## src/rtl/gpo_pulse_if.sv

```systemverilog
// FPro slot bus bundle: select, strobes, address and data for one MMIO slot.
// The master drives the request side and the slave returns combinational read data.
interface gpo_pulse_if;
  logic        cs;
  logic        read;
  logic        write;
  logic [4:0]  addr;
  logic [31:0] wr_data;
  logic [31:0] rd_data;

  modport master (output cs, read, write, addr, wr_data, input rd_data);
  modport slave  (input cs, read, write, addr, wr_data, output rd_data);
endinterface

```

## src/rtl/gpo_pulse.sv

```systemverilog
// General-purpose output slot: output latch with set/clear/toggle writes,
// readback, and a one-shot engine that inverts a masked group for len cycles.
//
// state     | meaning
// ST_IDLE   | no pulse running, busy=0, dout = buf
// ST_ACTIVE | pulse running, busy=1, dout = buf ^ mask, cnt counts down to 1
module gpo_pulse #(
  parameter int W     = 8,
  parameter int CNT_W = 16
) (
  input  logic          clk,
  input  logic          reset_n,
  gpo_pulse_if.slave    bus,
  output logic [W-1:0]  dout
);

  localparam logic [0:0] ST_IDLE   = 1'b0;
  localparam logic [0:0] ST_ACTIVE = 1'b1;

  localparam logic [4:0] A_DATA  = 5'd0;
  localparam logic [4:0] A_SET   = 5'd1;
  localparam logic [4:0] A_CLR   = 5'd2;
  localparam logic [4:0] A_TGL   = 5'd3;
  localparam logic [4:0] A_PLEN  = 5'd4;
  localparam logic [4:0] A_PULSE = 5'd5;
  localparam logic [4:0] A_STAT  = 5'd6;
  localparam logic [4:0] A_DOUT  = 5'd7;

  logic [W-1:0]     obuf_q, obuf_d;
  logic [CNT_W-1:0] len_q, len_d;
  logic [W-1:0]     mask_q, mask_d;
  logic [CNT_W-1:0] cnt_q, cnt_d;
  logic [0:0]       state_q, state_d;
  logic             done_q, done_d;

  logic             wr_en, rd_en, pulse_wr, stat_wr, busy;
  logic [W-1:0]     wdat;
  logic [31:0]      obuf_ext, len_ext, mask_ext, dout_ext;
  logic             unused_wr;

  assign wr_en     = bus.cs && bus.write;
  assign rd_en     = bus.cs && bus.read;
  assign wdat      = bus.wr_data[W-1:0];
  assign pulse_wr  = wr_en && (bus.addr == A_PULSE);
  assign stat_wr   = wr_en && (bus.addr == A_STAT);
  assign busy      = (state_q == ST_ACTIVE);
  assign unused_wr = ^bus.wr_data;

  assign dout = obuf_q ^ (busy ? mask_q : '0);

  always_comb begin
    obuf_d = obuf_q;
    len_d  = len_q;
    if (wr_en) begin
      case (bus.addr)
        A_DATA:  obuf_d = wdat;
        A_SET:   obuf_d = obuf_q | wdat;
        A_CLR:   obuf_d = obuf_q & ~wdat;
        A_TGL:   obuf_d = obuf_q ^ wdat;
        A_PLEN:  len_d  = bus.wr_data[CNT_W-1:0];
        default: ;
      endcase
    end
  end

  // A PULSE write outranks completion so an aborted pulse never reports done;
  // completion outranks a STAT clear so done cannot be lost.
  always_comb begin
    state_d = state_q;
    mask_d  = mask_q;
    cnt_d   = cnt_q;
    done_d  = stat_wr ? 1'b0 : done_q;
    case (state_q)
      ST_IDLE: begin
        if (pulse_wr) begin
          mask_d = wdat;
          if (len_q != '0) begin
            cnt_d   = len_q;
            state_d = ST_ACTIVE;
          end
        end
      end
      ST_ACTIVE: begin
        if (pulse_wr) begin
          mask_d = wdat;
          cnt_d  = len_q;
          if (len_q == '0) state_d = ST_IDLE;
        end else if (cnt_q == CNT_W'(1)) begin
          state_d = ST_IDLE;
          done_d  = 1'b1;
        end else begin
          cnt_d = cnt_q - CNT_W'(1);
        end
      end
      default: state_d = ST_IDLE;
    endcase
  end

  always_ff @(posedge clk or negedge reset_n) begin
    if (!reset_n) begin
      obuf_q  <= '0;
      len_q   <= '0;
      mask_q  <= '0;
      cnt_q   <= '0;
      state_q <= ST_IDLE;
      done_q  <= 1'b0;
    end else begin
      obuf_q  <= obuf_d;
      len_q   <= len_d;
      mask_q  <= mask_d;
      cnt_q   <= cnt_d;
      state_q <= state_d;
      done_q  <= done_d;
    end
  end

  always_comb begin
    obuf_ext = '0;
    len_ext  = '0;
    mask_ext = '0;
    dout_ext = '0;
    obuf_ext[W-1:0]     = obuf_q;
    len_ext[CNT_W-1:0]  = len_q;
    mask_ext[W-1:0]     = mask_q;
    dout_ext[W-1:0]     = dout;
    bus.rd_data = '0;
    if (rd_en) begin
      case (bus.addr)
        A_DATA, A_SET, A_CLR, A_TGL: bus.rd_data = obuf_ext;
        A_PLEN:  bus.rd_data = len_ext;
        A_PULSE: bus.rd_data = mask_ext;
        A_STAT:  bus.rd_data = {30'd0, done_q, busy};
        A_DOUT:  bus.rd_data = dout_ext;
        default: bus.rd_data = '0;
      endcase
    end
  end

endmodule

```

## src/flat_wrapper.sv

```systemverilog
// flat-port wrapper written by rule: the top's interface ports become plain ports
module gpo_pulse_flat 
#(
  parameter int W     = 8,
  parameter int CNT_W = 16
)
  (clk, reset_n, dout, bus_cs, bus_read, bus_write, bus_addr, bus_wr_data, bus_rd_data);
  gpo_pulse_if bus_i ();
  input  logic clk;
  input  logic reset_n;
  output logic [W-1:0] dout;
  input wire logic [$bits(bus_i.cs)-1:0] bus_cs;
  input wire logic [$bits(bus_i.read)-1:0] bus_read;
  input wire logic [$bits(bus_i.write)-1:0] bus_write;
  input wire logic [$bits(bus_i.addr)-1:0] bus_addr;
  input wire logic [$bits(bus_i.wr_data)-1:0] bus_wr_data;
  output wire logic [$bits(bus_i.rd_data)-1:0] bus_rd_data;
  assign bus_i.cs = bus_cs;
  assign bus_i.read = bus_read;
  assign bus_i.write = bus_write;
  assign bus_i.addr = bus_addr;
  assign bus_i.wr_data = bus_wr_data;
  assign bus_rd_data = bus_i.rd_data;
  gpo_pulse #(.W(W), .CNT_W(CNT_W)) u_core (.clk(clk), .reset_n(reset_n), .bus(bus_i), .dout(dout));
endmodule
```

## config.mk

```make
export PLATFORM = asap7
export DESIGN_NAME = gpo_pulse_flat
export DESIGN_NICKNAME = d
export VERILOG_FILES = /design/src/rtl/gpo_pulse_if.sv /design/src/rtl/gpo_pulse.sv /design/src/flat_wrapper.sv
export SDC_FILE = /design/constraint.sdc
export NUM_CORES = 1
export LEC_CHECK = 0
export ABC_CLOCK_PERIOD_IN_PS = 260
export BUFFER_PORTS_ARGS = -buffer_cell BUFx2_ASAP7_75t_R
export CAP_MARGIN = 20
export CORE_MARGIN = 1.5
export CORE_UTILIZATION = 57
export CORNER = BC
export CTS_BUF_LIST = BUFx4_ASAP7_75t_R
export DETAILED_ROUTE_END_ITERATION = 8
export PLACE_DENSITY = 0.95
export RECOVER_POWER = 25
export SYNTH_ARGS = -nofsm -noshare
export SYNTH_HDL_FRONTEND = slang
export SYNTH_SLANG_ARGS = --single-unit
```

## constraint.sdc

```tcl
# times in ps, capacitances in fF
create_clock -name clk -period 260 [get_ports clk]
set_input_delay 0 -clock clk [delete_from_list [all_inputs] [get_ports clk]]
set_output_delay 0 -clock clk [all_outputs]
set_load 5 [all_outputs]
```

# After elaboration in Yosys (flattened, before gate mapping)
# Cells that the tools add are included.
word_totals:
  regBits: 50
  in_bits: 42
  output_inout_bits: 40
  elab_cells: 56
op_classes:
  add_sub_neg: 1
  eq_ne: 11
  n_mux: 20
  bitwise: 6
  reduce_logical: 12
ops:
  columns: ["operator", "count"]
  rows:
  - ["$pmux W16 S5", 1]
  - ["$mux W16", 4]
  - ["$mux W32", 1]
  - ["$pmux W16 S2", 1]
  - ["$pmux W8 S4", 1]
  - ["$eq A5 B3 Y1 const B", 4]
  - ["$eq A16 B1 Y1 const B", 1]
  - ["$logic_not A16 Y1", 1]
  - ["$mux W8", 2]
  - ["$reduce_bool A16 Y1", 1]
  - ["$sub A16 B1 Y16 const B", 1]
  - ["$xor A8 B8 Y8", 2]
  - ["$eq A5 B2 Y1 const B", 2]
  - ["$mux W1", 9]
  - ["$and A8 B8 Y8", 1]
  - ["$not A8 Y8", 1]
  - ["$or A8 B8 Y8", 1]
  - ["$eq A5 B1 Y1 const B", 1]
  - ["$logic_not A5 Y1", 1]
  - ["$logic_and A1 B1 Y1", 4]
  - ["$ne A2 B1 Y1 const B", 2]
  - ["$reduce_and A2 Y1", 2]
  - ["$reduce_bool A4 Y1", 1]
  - ["$reduce_or A4 Y1", 1]
  - ["other kinds (4)", 4]

# Longest topological paths before layout
# Gate-level depths: netlist of the first run.
logic_depth:
  ltp_word: 6
  mapped_depth: 8
  depth_no_buf: 6

# Worst setup path before layout of the first run
# No wires, ideal clock.
synth_timing:
  path_kind: "reg-to-reg"
  start: "reg u_core.cnt_q[0]"
  end: "reg u_core.cnt_q[14]"
  t_arrival_ps: 192.2
  required_ps: 244.5
  setup_slack_ps: 52.3
  stages_incl_launch_ff: 8
  path_cell_list: "DFFASRHQNx1 > AND4x1 > BUFx4f > AND4x1 > AND3x1 > NAND2x1 > OA22x2 > OAI22x1"
synth_between:
  elab_chain_len: 4
synth_rtl:
  columns: ["item", "line", "source"]
  rows:
  - ["start: declaration", "gpo_pulse.sv:32", "logic [CNT_W-1:0] cnt_q, cnt_d;"]
  - ["start signal: assignment", "gpo_pulse.sv:111", "cnt_q <= cnt_d;"]
  - ["$sub A16 B1 Y16", "gpo_pulse.sv:92", "cnt_d = cnt_q - CNT_W'(1);"]
  - ["$mux W16", "gpo_pulse.sv:88", "end else if (cnt_q == CNT_W'(1)) begin"]
  - ["$mux W16", "gpo_pulse.sv:84", "if (pulse_wr) begin"]
  - ["$pmux W16 S2", "gpo_pulse.sv:73", "case (state_q)"]
# Several ways; a longest one is shown, not always the timed one. The select of a mux whose other input is x is not followed.
# A chain may end at the register's enable or synchronous reset.

# Worst setup path after layout of the first run
layout_timing:
  start: "reg u_core.cnt_q[4]"
  end: "reg u_core.cnt_q[4]"
# The elaborated chain is that of the path after synthesis.

==> impl_metrics.json, run 1 <==
{
  "areaGrowthSynthToFinish_pct": 22.3,
  "yosys_warnings": 1,
  "mostFrequentLayoutCells": "BUFx2_ASAP7_75t_R (110), DFFASRHQNx1_ASAP7_75t_R (50), TIEHIx1_ASAP7_75t_R (50)",
  "cts-htree-levels": 2,
  "cts_tree": "done",
  "layout_worst_path_cycle_share_pct": 88.2,
  "cts_root_buffer": "BUFx4_ASAP7_75t_R",
  "routedWlPerCell_um": 2.17,
  "min-delay-path-class": "in2reg",
  "netlist_instances": 353,
  "run_status": "complete, no violations",
  "netlist_area_sq_um": 49.0,
  "worst_ep_required_time_ps": 300,
  "hold_end": "u_core.len_q[15]$_DFFE_PN0P_",
  "synth_cell_types": 35,
  "core_sq_um": 82.3,
  "placed_cells_incl_taps": 503,
  "max-vdd-ir-drop_mv": 4.62,
  "drt_pre_antenna_iters": 4,
  "p_leak_nw": 30.3,
  "clk_pin_slew_worst_paths_ps": 22,
  "area_of_placed_instances_sq_um": 54.8,
  "row_count": 33,
  "grt-ovfl-total": 0,
  "fin_area_sq_um": 59.9,
  "number_of_buffers_and_inverters_on_the_critical_path": 0,
  "timing.critical_path.fanout_max": 15,
  "dr_total_vias": 4229,
  "worstSetupStartpointType": "flop",
  "m3_length_um": 654,
  "yosysSeqAreaShare_pct": 38.7,
  "critPathTopFamily": "simple AND/OR/NAND/NOR gates",
  "critPathMostFrequentCell": "AND3x1_ASAP7_75t_R",
  "holdCritStartpoint": "bus_wr_data[15]",
  "postLayoutSetupSlackWorst_ps": 30.8,
  "maxSlewHeadroom_pct": 48.3,
  "achievable-frequency_mhz": 4360,
  "critical_path_s_largest_stage_delay_ps": 59,
  "regToRegStartpoint": "u_core.cnt_q[4]$_DFFE_PN0P_",
  "grt_setup_unrepaired": "no",
  "gp_congestion": 0.558,
  "avgViaCountPerCell": 7.39,
  "clkLatencyLatePin_ps": 45,
  "max_cap_viol_count": 0,
  "number_of_drc_violations_after_detailed_routing_iteration_0": 102,
  "cts-root-to-sink-buffers": 2,
  "worst_r2r_endpoint": "u_core.cnt_q[4]$_DFFE_PN0P_",
  "n_antenna_cell": 0,
  "clock_skew_ps": 3.85,
  "fp.dieH_um": 12.3,
  "finalCoreUtilization_pct": 72.9,
  "numClockSinks": 50,
  "postSynthRegisterBits": 50,
  "crit_slowest_cell": "DFFASRHQNx1_ASAP7_75t_R",
  "post_route_cells_drive_above_1_share_pct": 37.0,
  "cp_cell_sequence": "AND4x1 > AND3x1 > AND3x1 > AO22x2 > OAI22x1",
  "fin_setup_tns_ps": 0,
  "commonest_non_fill_non_tap_cell_in_the_layout": "BUFx2_ASAP7_75t_R",
  "ios": 82,
  "wl_um": 1240,
  "design.final.nets": 547,
  "setup.worst_path.end_class": "flop",
  "post-route-drc-count": 0,
  "placement.setup.worst_slack_ps": 38.4,
  "route.m4.wl_um": 185,
  "finalSetupViolations": 0,
  "global_route_wire_length_before_repair_um": 1940,
  "rr_worst_depth": 5,
  "dp.final_hpwl_um": 778,
  "cts_buffers": 5,
  "holdPathStages": 5,
  "path_class": "reg2reg",
  "route.layer.m2.wl_um": 334,
  "numPortBuffers": 49,
  "via_count_of_the_first_global_routing_pass": 3860,
  "finalWorstPathRequiredPeriod_ps": 229,
  "critPathArrivalTime_ps": 269,
  "fp.dieW_um": 12.3,
  "drt.antenna.violating_nets": 0,
  "groute.usage.overall_pct": 9.87,
  "stdcell_count": 572,
  "tightest_slew_ps": 166,
  "die_area_sq_um": 151,
  "maximum_number_of_pins_on_one_net_before_global_route_repair": 51,
  "hold_viol": 0,
  "reg2reg_setup_slack_ps": 31,
  "syn_avg_cell_area_sq_um": 0.139,
  "pwr_density_cell_nw_per_um2": 18000,
  "initial_util_pct": 59.6,
  "report.final.slew_viol_count": 0
}
[Yosys cell counts]
cell | number | area share (%)
OA22x2_ASAP7_75t_R | 6 | 1.8
BUFx2_ASAP7_75t_R | 29 | 4.3
OAI22x1_ASAP7_75t_R | 9 | 2.7
TIELOx1_ASAP7_75t_R | 1 | 0.089
BUFx6f_ASAP7_75t_R | 2 | 0.60
NAND2x2_ASAP7_75t_R | 1 | 0.30
AO22x2_ASAP7_75t_R | 1 | 0.30
TIEHIx1_ASAP7_75t_R | 1 | 0.089
BUFx12f_ASAP7_75t_R | 1 | 0.54
OR4x2_ASAP7_75t_R | 1 | 0.24
AND2x2_ASAP7_75t_R | 3 | 0.54
XNOR2x2_ASAP7_75t_R | 8 | 2.6
AO221x1_ASAP7_75t_R | 4 | 1.2
OR2x6_ASAP7_75t_R | 1 | 0.36
AND4x1_ASAP7_75t_R | 8 | 1.7
DFFASRHQNx1_ASAP7_75t_R | 50 | 39
NOR2x1_ASAP7_75t_R | 38 | 6.8
OA21x2_ASAP7_75t_R | 25 | 5.2
INVx1_ASAP7_75t_R | 22 | 2.0
OR2x2_ASAP7_75t_R | 2 | 0.36
AOI21x1_ASAP7_75t_R | 9 | 2.1
AND3x1_ASAP7_75t_R | 17 | 3.0
OAI21x1_ASAP7_75t_R | 17 | 4.0
OR3x1_ASAP7_75t_R | 6 | 1.1
AND5x1_ASAP7_75t_R | 1 | 0.24
AO32x1_ASAP7_75t_R | 1 | 0.24
BUFx4f_ASAP7_75t_R | 4 | 0.95
AND4x2_ASAP7_75t_R | 3 | 0.71
OA222x2_ASAP7_75t_R | 8 | 2.9
NAND2x1_ASAP7_75t_R | 26 | 4.6
AO22x1_ASAP7_75t_R | 8 | 2.1
OA211x2_ASAP7_75t_R | 2 | 0.48
NAND3x1_ASAP7_75t_R | 1 | 0.33
AND3x4_ASAP7_75t_R | 1 | 0.42
AO21x1_ASAP7_75t_R | 36 | 6.4
[per-stage QoR]
step	hold WS (ps)	total power [mW]
after floorplan	-16.9	0.839
after global placement	14.9	0.882
after detailed placement	15.0	0.892
after CTS	0.496	1.07
after global routing	0.275	1.11
final	1.80	1.08
[layer usage]
metal	part of all wire [%]	track usage, %	up-vias
M2	27	19.4	2239
M5	5.4	3.27	0
M1	-	-	1474
M3	53	22.1	447
M6	0	0	0
M4	15	2.94	69
M7	0	0	-
[worst max path at each step]
stage,end,cells after the start,from
CTS,u_core.cnt_q[3]$_DFFE_PN0P_,5,u_core.cnt_q[4]$_DFFE_PN0P_
finish,u_core.cnt_q[4]$_DFFE_PN0P_,5,u_core.cnt_q[4]$_DFFE_PN0P_
detailed placement,u_core.cnt_q[6]$_DFFE_PN0P_,5,u_core.cnt_q[4]$_DFFE_PN0P_
global route,u_core.cnt_q[6]$_DFFE_PN0P_,5,u_core.cnt_q[4]$_DFFE_PN0P_
floorplan,u_core.cnt_q[14]$_DFFE_PN0P_,7,u_core.cnt_q[0]$_DFFE_PN0P_
global placement,u_core.cnt_q[6]$_DFFE_PN0P_,6,u_core.len_q[9]$_DFFE_PN0P_
[what timing repair did]
| action | in CTS | in global routing |
|---|---|---|
| hold buffers | 60 | 1 |
| endpoints found under the setup margin | 0 | 0 |
| setup buffers | 0 | 0 |
| resized for setup | 0 | 0 |
| endpoints found under the hold margin | 83 | 1 |
[layout make-up]
| type | count | area (sq um) |
|---|---|---|
| multi-input combinational | 243 | 25.9 |
| fill | 311 | 22.3 |
| sequential | 50 | 19.0 |
| timing repair buffer | 117 | 8.63 |
| tie | 66 | 2.89 |
| tap | 66 | 1.92 |
| inverter | 22 | 0.962 |
| clock buffer | 5 | 0.510 |
| clock inverter | 3 | 0.204 |
[state kept, by name (all words and copies together), names as in the netlist]
signal	flops
u_core.obuf_q	8
u_core.len_q	16
u_core.cnt_q	16
u_core.mask_q	8
u_core.busy	1
u_core.done_q	1
[power breakdown]
part           switching [mW]  internal [mW]
clock                  0.0966         0.0515
combinational           0.228          0.217
sequential              0.109          0.379
[kinds of logic after synthesis]
kind of cell | count (synthesis) | share of synthesized area, %
flops | 50 | 38.7
buf+inv | 58 | 8.36
xor+xnor | 8 | 2.62
other cells | 2 | 0.179
simple gates | 109 | 20.7
compound gates | 126 | 29.5
[worst reg2reg max path, stage delays in order (launching register included)]
cell and delay (ps):
DFFASRHQNx1_ASAP7_75t_R 59, AND4x1_ASAP7_75t_R 36, AND3x1_ASAP7_75t_R 28, AND3x1_ASAP7_75t_R 31, AO22x2_ASAP7_75t_R 48, OAI22x1_ASAP7_75t_R 24
Power figures use the tool's default switching activity.
==> run 2, diff against run 1 <==
--- a/config.mk
+++ b/config.mk
@@ -5,7 +5,7 @@
 export SDC_FILE = /design/constraint.sdc
 export NUM_CORES = 1
 export LEC_CHECK = 0
-export ABC_CLOCK_PERIOD_IN_PS = 260
+export ABC_CLOCK_PERIOD_IN_PS = 220
 export BUFFER_PORTS_ARGS = -buffer_cell BUFx2_ASAP7_75t_R
 export CAP_MARGIN = 20
 export CORE_MARGIN = 1.5
==> constraint.sdc (replaced) <==
# times in ps, capacitances in fF
create_clock -name clk -period 220 [get_ports clk]
set_input_delay 0 -clock clk [delete_from_list [all_inputs] [get_ports clk]]
set_output_delay 0 -clock clk [all_outputs]
set_load 5 [all_outputs]
==> run 2 against run 1 <==
- the flow now finishes with violations (negative hold slack)
- global-route usage increased by 0.60 points
- combinational power increased by 43%
- final cell count increased by 4.2%
- utilization increased by 2.9 points
- die area unchanged
- first-iteration DRC count increased by 80%
- final area increased by 3.9%
- non-clock buffer count increased by 24
- sequential share of layout area decreased by 1.2 points
- largest cell class unchanged
==> impl_metrics.json, run 2 (synthesis results as in run 1) <==
{
  "fin_setup_tns_ps": 0,
  "placement.setup.worst_slack_ps": 10.8,
  "post-route-drc-count": 0,
  "number_of_drc_violations_after_detailed_routing_iteration_0": 184,
  "fin_area_sq_um": 62.3,
  "grt-ovfl-total": 0,
  "cts-htree-levels": 2,
  "groute.usage.overall_pct": 10.5,
  "report.final.slew_viol_count": 0,
  "areaGrowthSynthToFinish_pct": 27.1,
  "dr_total_vias": 4627,
  "numPortBuffers": 49,
  "min-delay-path-class": "in2reg",
  "ios": 82,
  "cts_tree": "done",
  "route.layer.m2.wl_um": 387,
  "critPathArrivalTime_ps": 215,
  "rr_worst_depth": 6,
  "drt.antenna.violating_nets": 0,
  "avgViaCountPerCell": 7.76,
  "maximum_number_of_pins_on_one_net_before_global_route_repair": 51,
  "design.final.nets": 571,
  "area_of_placed_instances_sq_um": 55.9,
  "row_count": 33,
  "postLayoutSetupSlackWorst_ps": 4.57,
  "max_cap_viol_count": 0,
  "worst_r2r_endpoint": "u_core.cnt_q[2]$_DFFE_PN0P_",
  "n_antenna_cell": 0,
  "fp.dieH_um": 12.3,
  "fp.dieW_um": 12.3,
  "maxSlewHeadroom_pct": 41.5,
  "global_route_wire_length_before_repair_um": 2040,
  "failed_checks": "negative hold slack",
  "worst_hold_slack_ps": -0.176,
  "stdcell_count": 596,
  "grt_setup_unrepaired": "no",
  "reg2reg_setup_slack_ps": 7,
  "clkLatencyLatePin_ps": 46,
  "route.m4.wl_um": 244,
  "p_leak_nw": 32.6,
  "clk_pin_slew_worst_paths_ps": 25,
  "timing.critical_path.to": "bus_rd_data[7]",
  "finalCoreUtilization_pct": 75.7,
  "commonest_non_fill_non_tap_cell_in_the_layout": "BUFx2_ASAP7_75t_R",
  "finalSetupViolations": 0,
  "drt_pre_antenna_iters": 3,
  "post_route_cells_drive_above_1_share_pct": 39.8,
  "hold_viol": 1,
  "wl_um": 1480,
  "clock_skew_ps": 4.99,
  "numClockSinks": 50,
  "mostFrequentLayoutCells": "BUFx2_ASAP7_75t_R (109), DFFASRHQNx1_ASAP7_75t_R (50), TIEHIx1_ASAP7_75t_R (50)",
  "worst_ep_required_time_ps": 220,
  "setup.worst_path.end_class": "primary output",
  "largestRegisters": "u_core.cnt_q (16), u_core.len_q (16)",
  "gp_congestion": 0.560,
  "routedWlPerCell_um": 2.47,
  "dp.final_hpwl_um": 825,
  "initial_util_pct": 59.6,
  "m3_length_um": 748,
  "cts-root-to-sink-buffers": 2,
  "core_sq_um": 82.3,
  "die_area_sq_um": 151,
  "cts_root_buffer": "BUFx4_ASAP7_75t_R",
  "max-vdd-ir-drop_mv": 5.50,
  "via_count_of_the_first_global_routing_pass": 4024,
  "path_class": "reg2out",
  "regToRegStartpoint": "u_core.len_q[13]$_DFFE_PN0P_",
  "layout_worst_path_cycle_share_pct": 97.9,
  "worstSetupStartpointType": "flop",
  "cts_buffers": 5,
  "run_status": "complete, but fails checks",
  "design_power_total_mw": 1.38,
  "timing.critical_path.fanout_max": 8,
  "pwr_density_cell_nw_per_um2": 22100,
  "tightest_slew_ps": 187,
  "placed_cells_incl_taps": 516,
  "achievable-frequency_mhz": 4640,
  "launch_point_of_the_critical_path": "u_core.busy$_DFF_PN0_",
  "finalWorstPathRequiredPeriod_ps": 215
}
-- run 2: final cells by class --
| type | count | area [sq um] |
|---|---|---|
| Multi-Input combinational cell | 243 | 25.9 |
| Tap cell | 66 | 1.92 |
| Clock buffer | 6 | 0.612 |
| Tie cell | 66 | 2.89 |
| Fill cell | 272 | 20.0 |
| Inverter | 22 | 0.962 |
| Clock inverter | 2 | 0.160 |
| Timing Repair Buffer | 141 | 10.9 |
| Sequential cell | 50 | 19.0 |
-- run 2: timing repair --
action                     CTS  global route
resized for setup            0             3
setup buffers                0            12
setup endpoints to repair    0             6
hold endpoints to repair    83             1
hold buffers                59             1
-- run 2: worst min path at each step --
stage	start	to	slack, ps	depth (start not counted)
after floorplan	reset_n	u_core.busy$_DFF_PN0_	-17	0
after detailed placement	bus_wr_data[8]	u_core.len_q[8]$_DFFE_PN0P_	15	2
after global routing	bus_wr_data[9]	u_core.len_q[9]$_DFFE_PN0P_	0.6	5
after CTS	reset_n	u_core.mask_q[3]$_DFFE_PN0P_	0.4	2
final	bus_wr_data[9]	u_core.len_q[9]$_DFFE_PN0P_	-0.2	5
after global placement	bus_wr_data[8]	u_core.len_q[8]$_DFFE_PN0P_	15	2
-- run 2: worst max-delay path, stage by stage (launching register included) --
cell and delay (ps):
DFFASRHQNx1_ASAP7_75t_R 49, BUFx6f_ASAP7_75t_R 20, BUFx6f_ASAP7_75t_R 15, NOR2x1_ASAP7_75t_R 10
XNOR2x2_ASAP7_75t_R 28, NAND2x1_ASAP7_75t_R 12, AOI21x1_ASAP7_75t_R 11, BUFx2_ASAP7_75t_R 21
-- run 2: report_power, final --
part	internal [mW]	switching, mW	leakage [nW]	total [mW]
sequential	0.448	0.104	6.14	0.552
clock	0.0712	0.120	0.571	0.191
combinational	0.310	0.326	25.8	0.636
total	0.830	0.549	32.6	1.38
-- run 2: metal layers --
layer / vias up / GRT usage (%) / share of wire [%]
M1: 1522 / - / -
M4: 96 / 2.75 / 17
M7: - / 0 / 0
M6: 0 / 0 / 0
M5: 0 / 3.89 / 6.4
M3: 616 / 23.4 / 51
M2: 2393 / 20.6 / 26
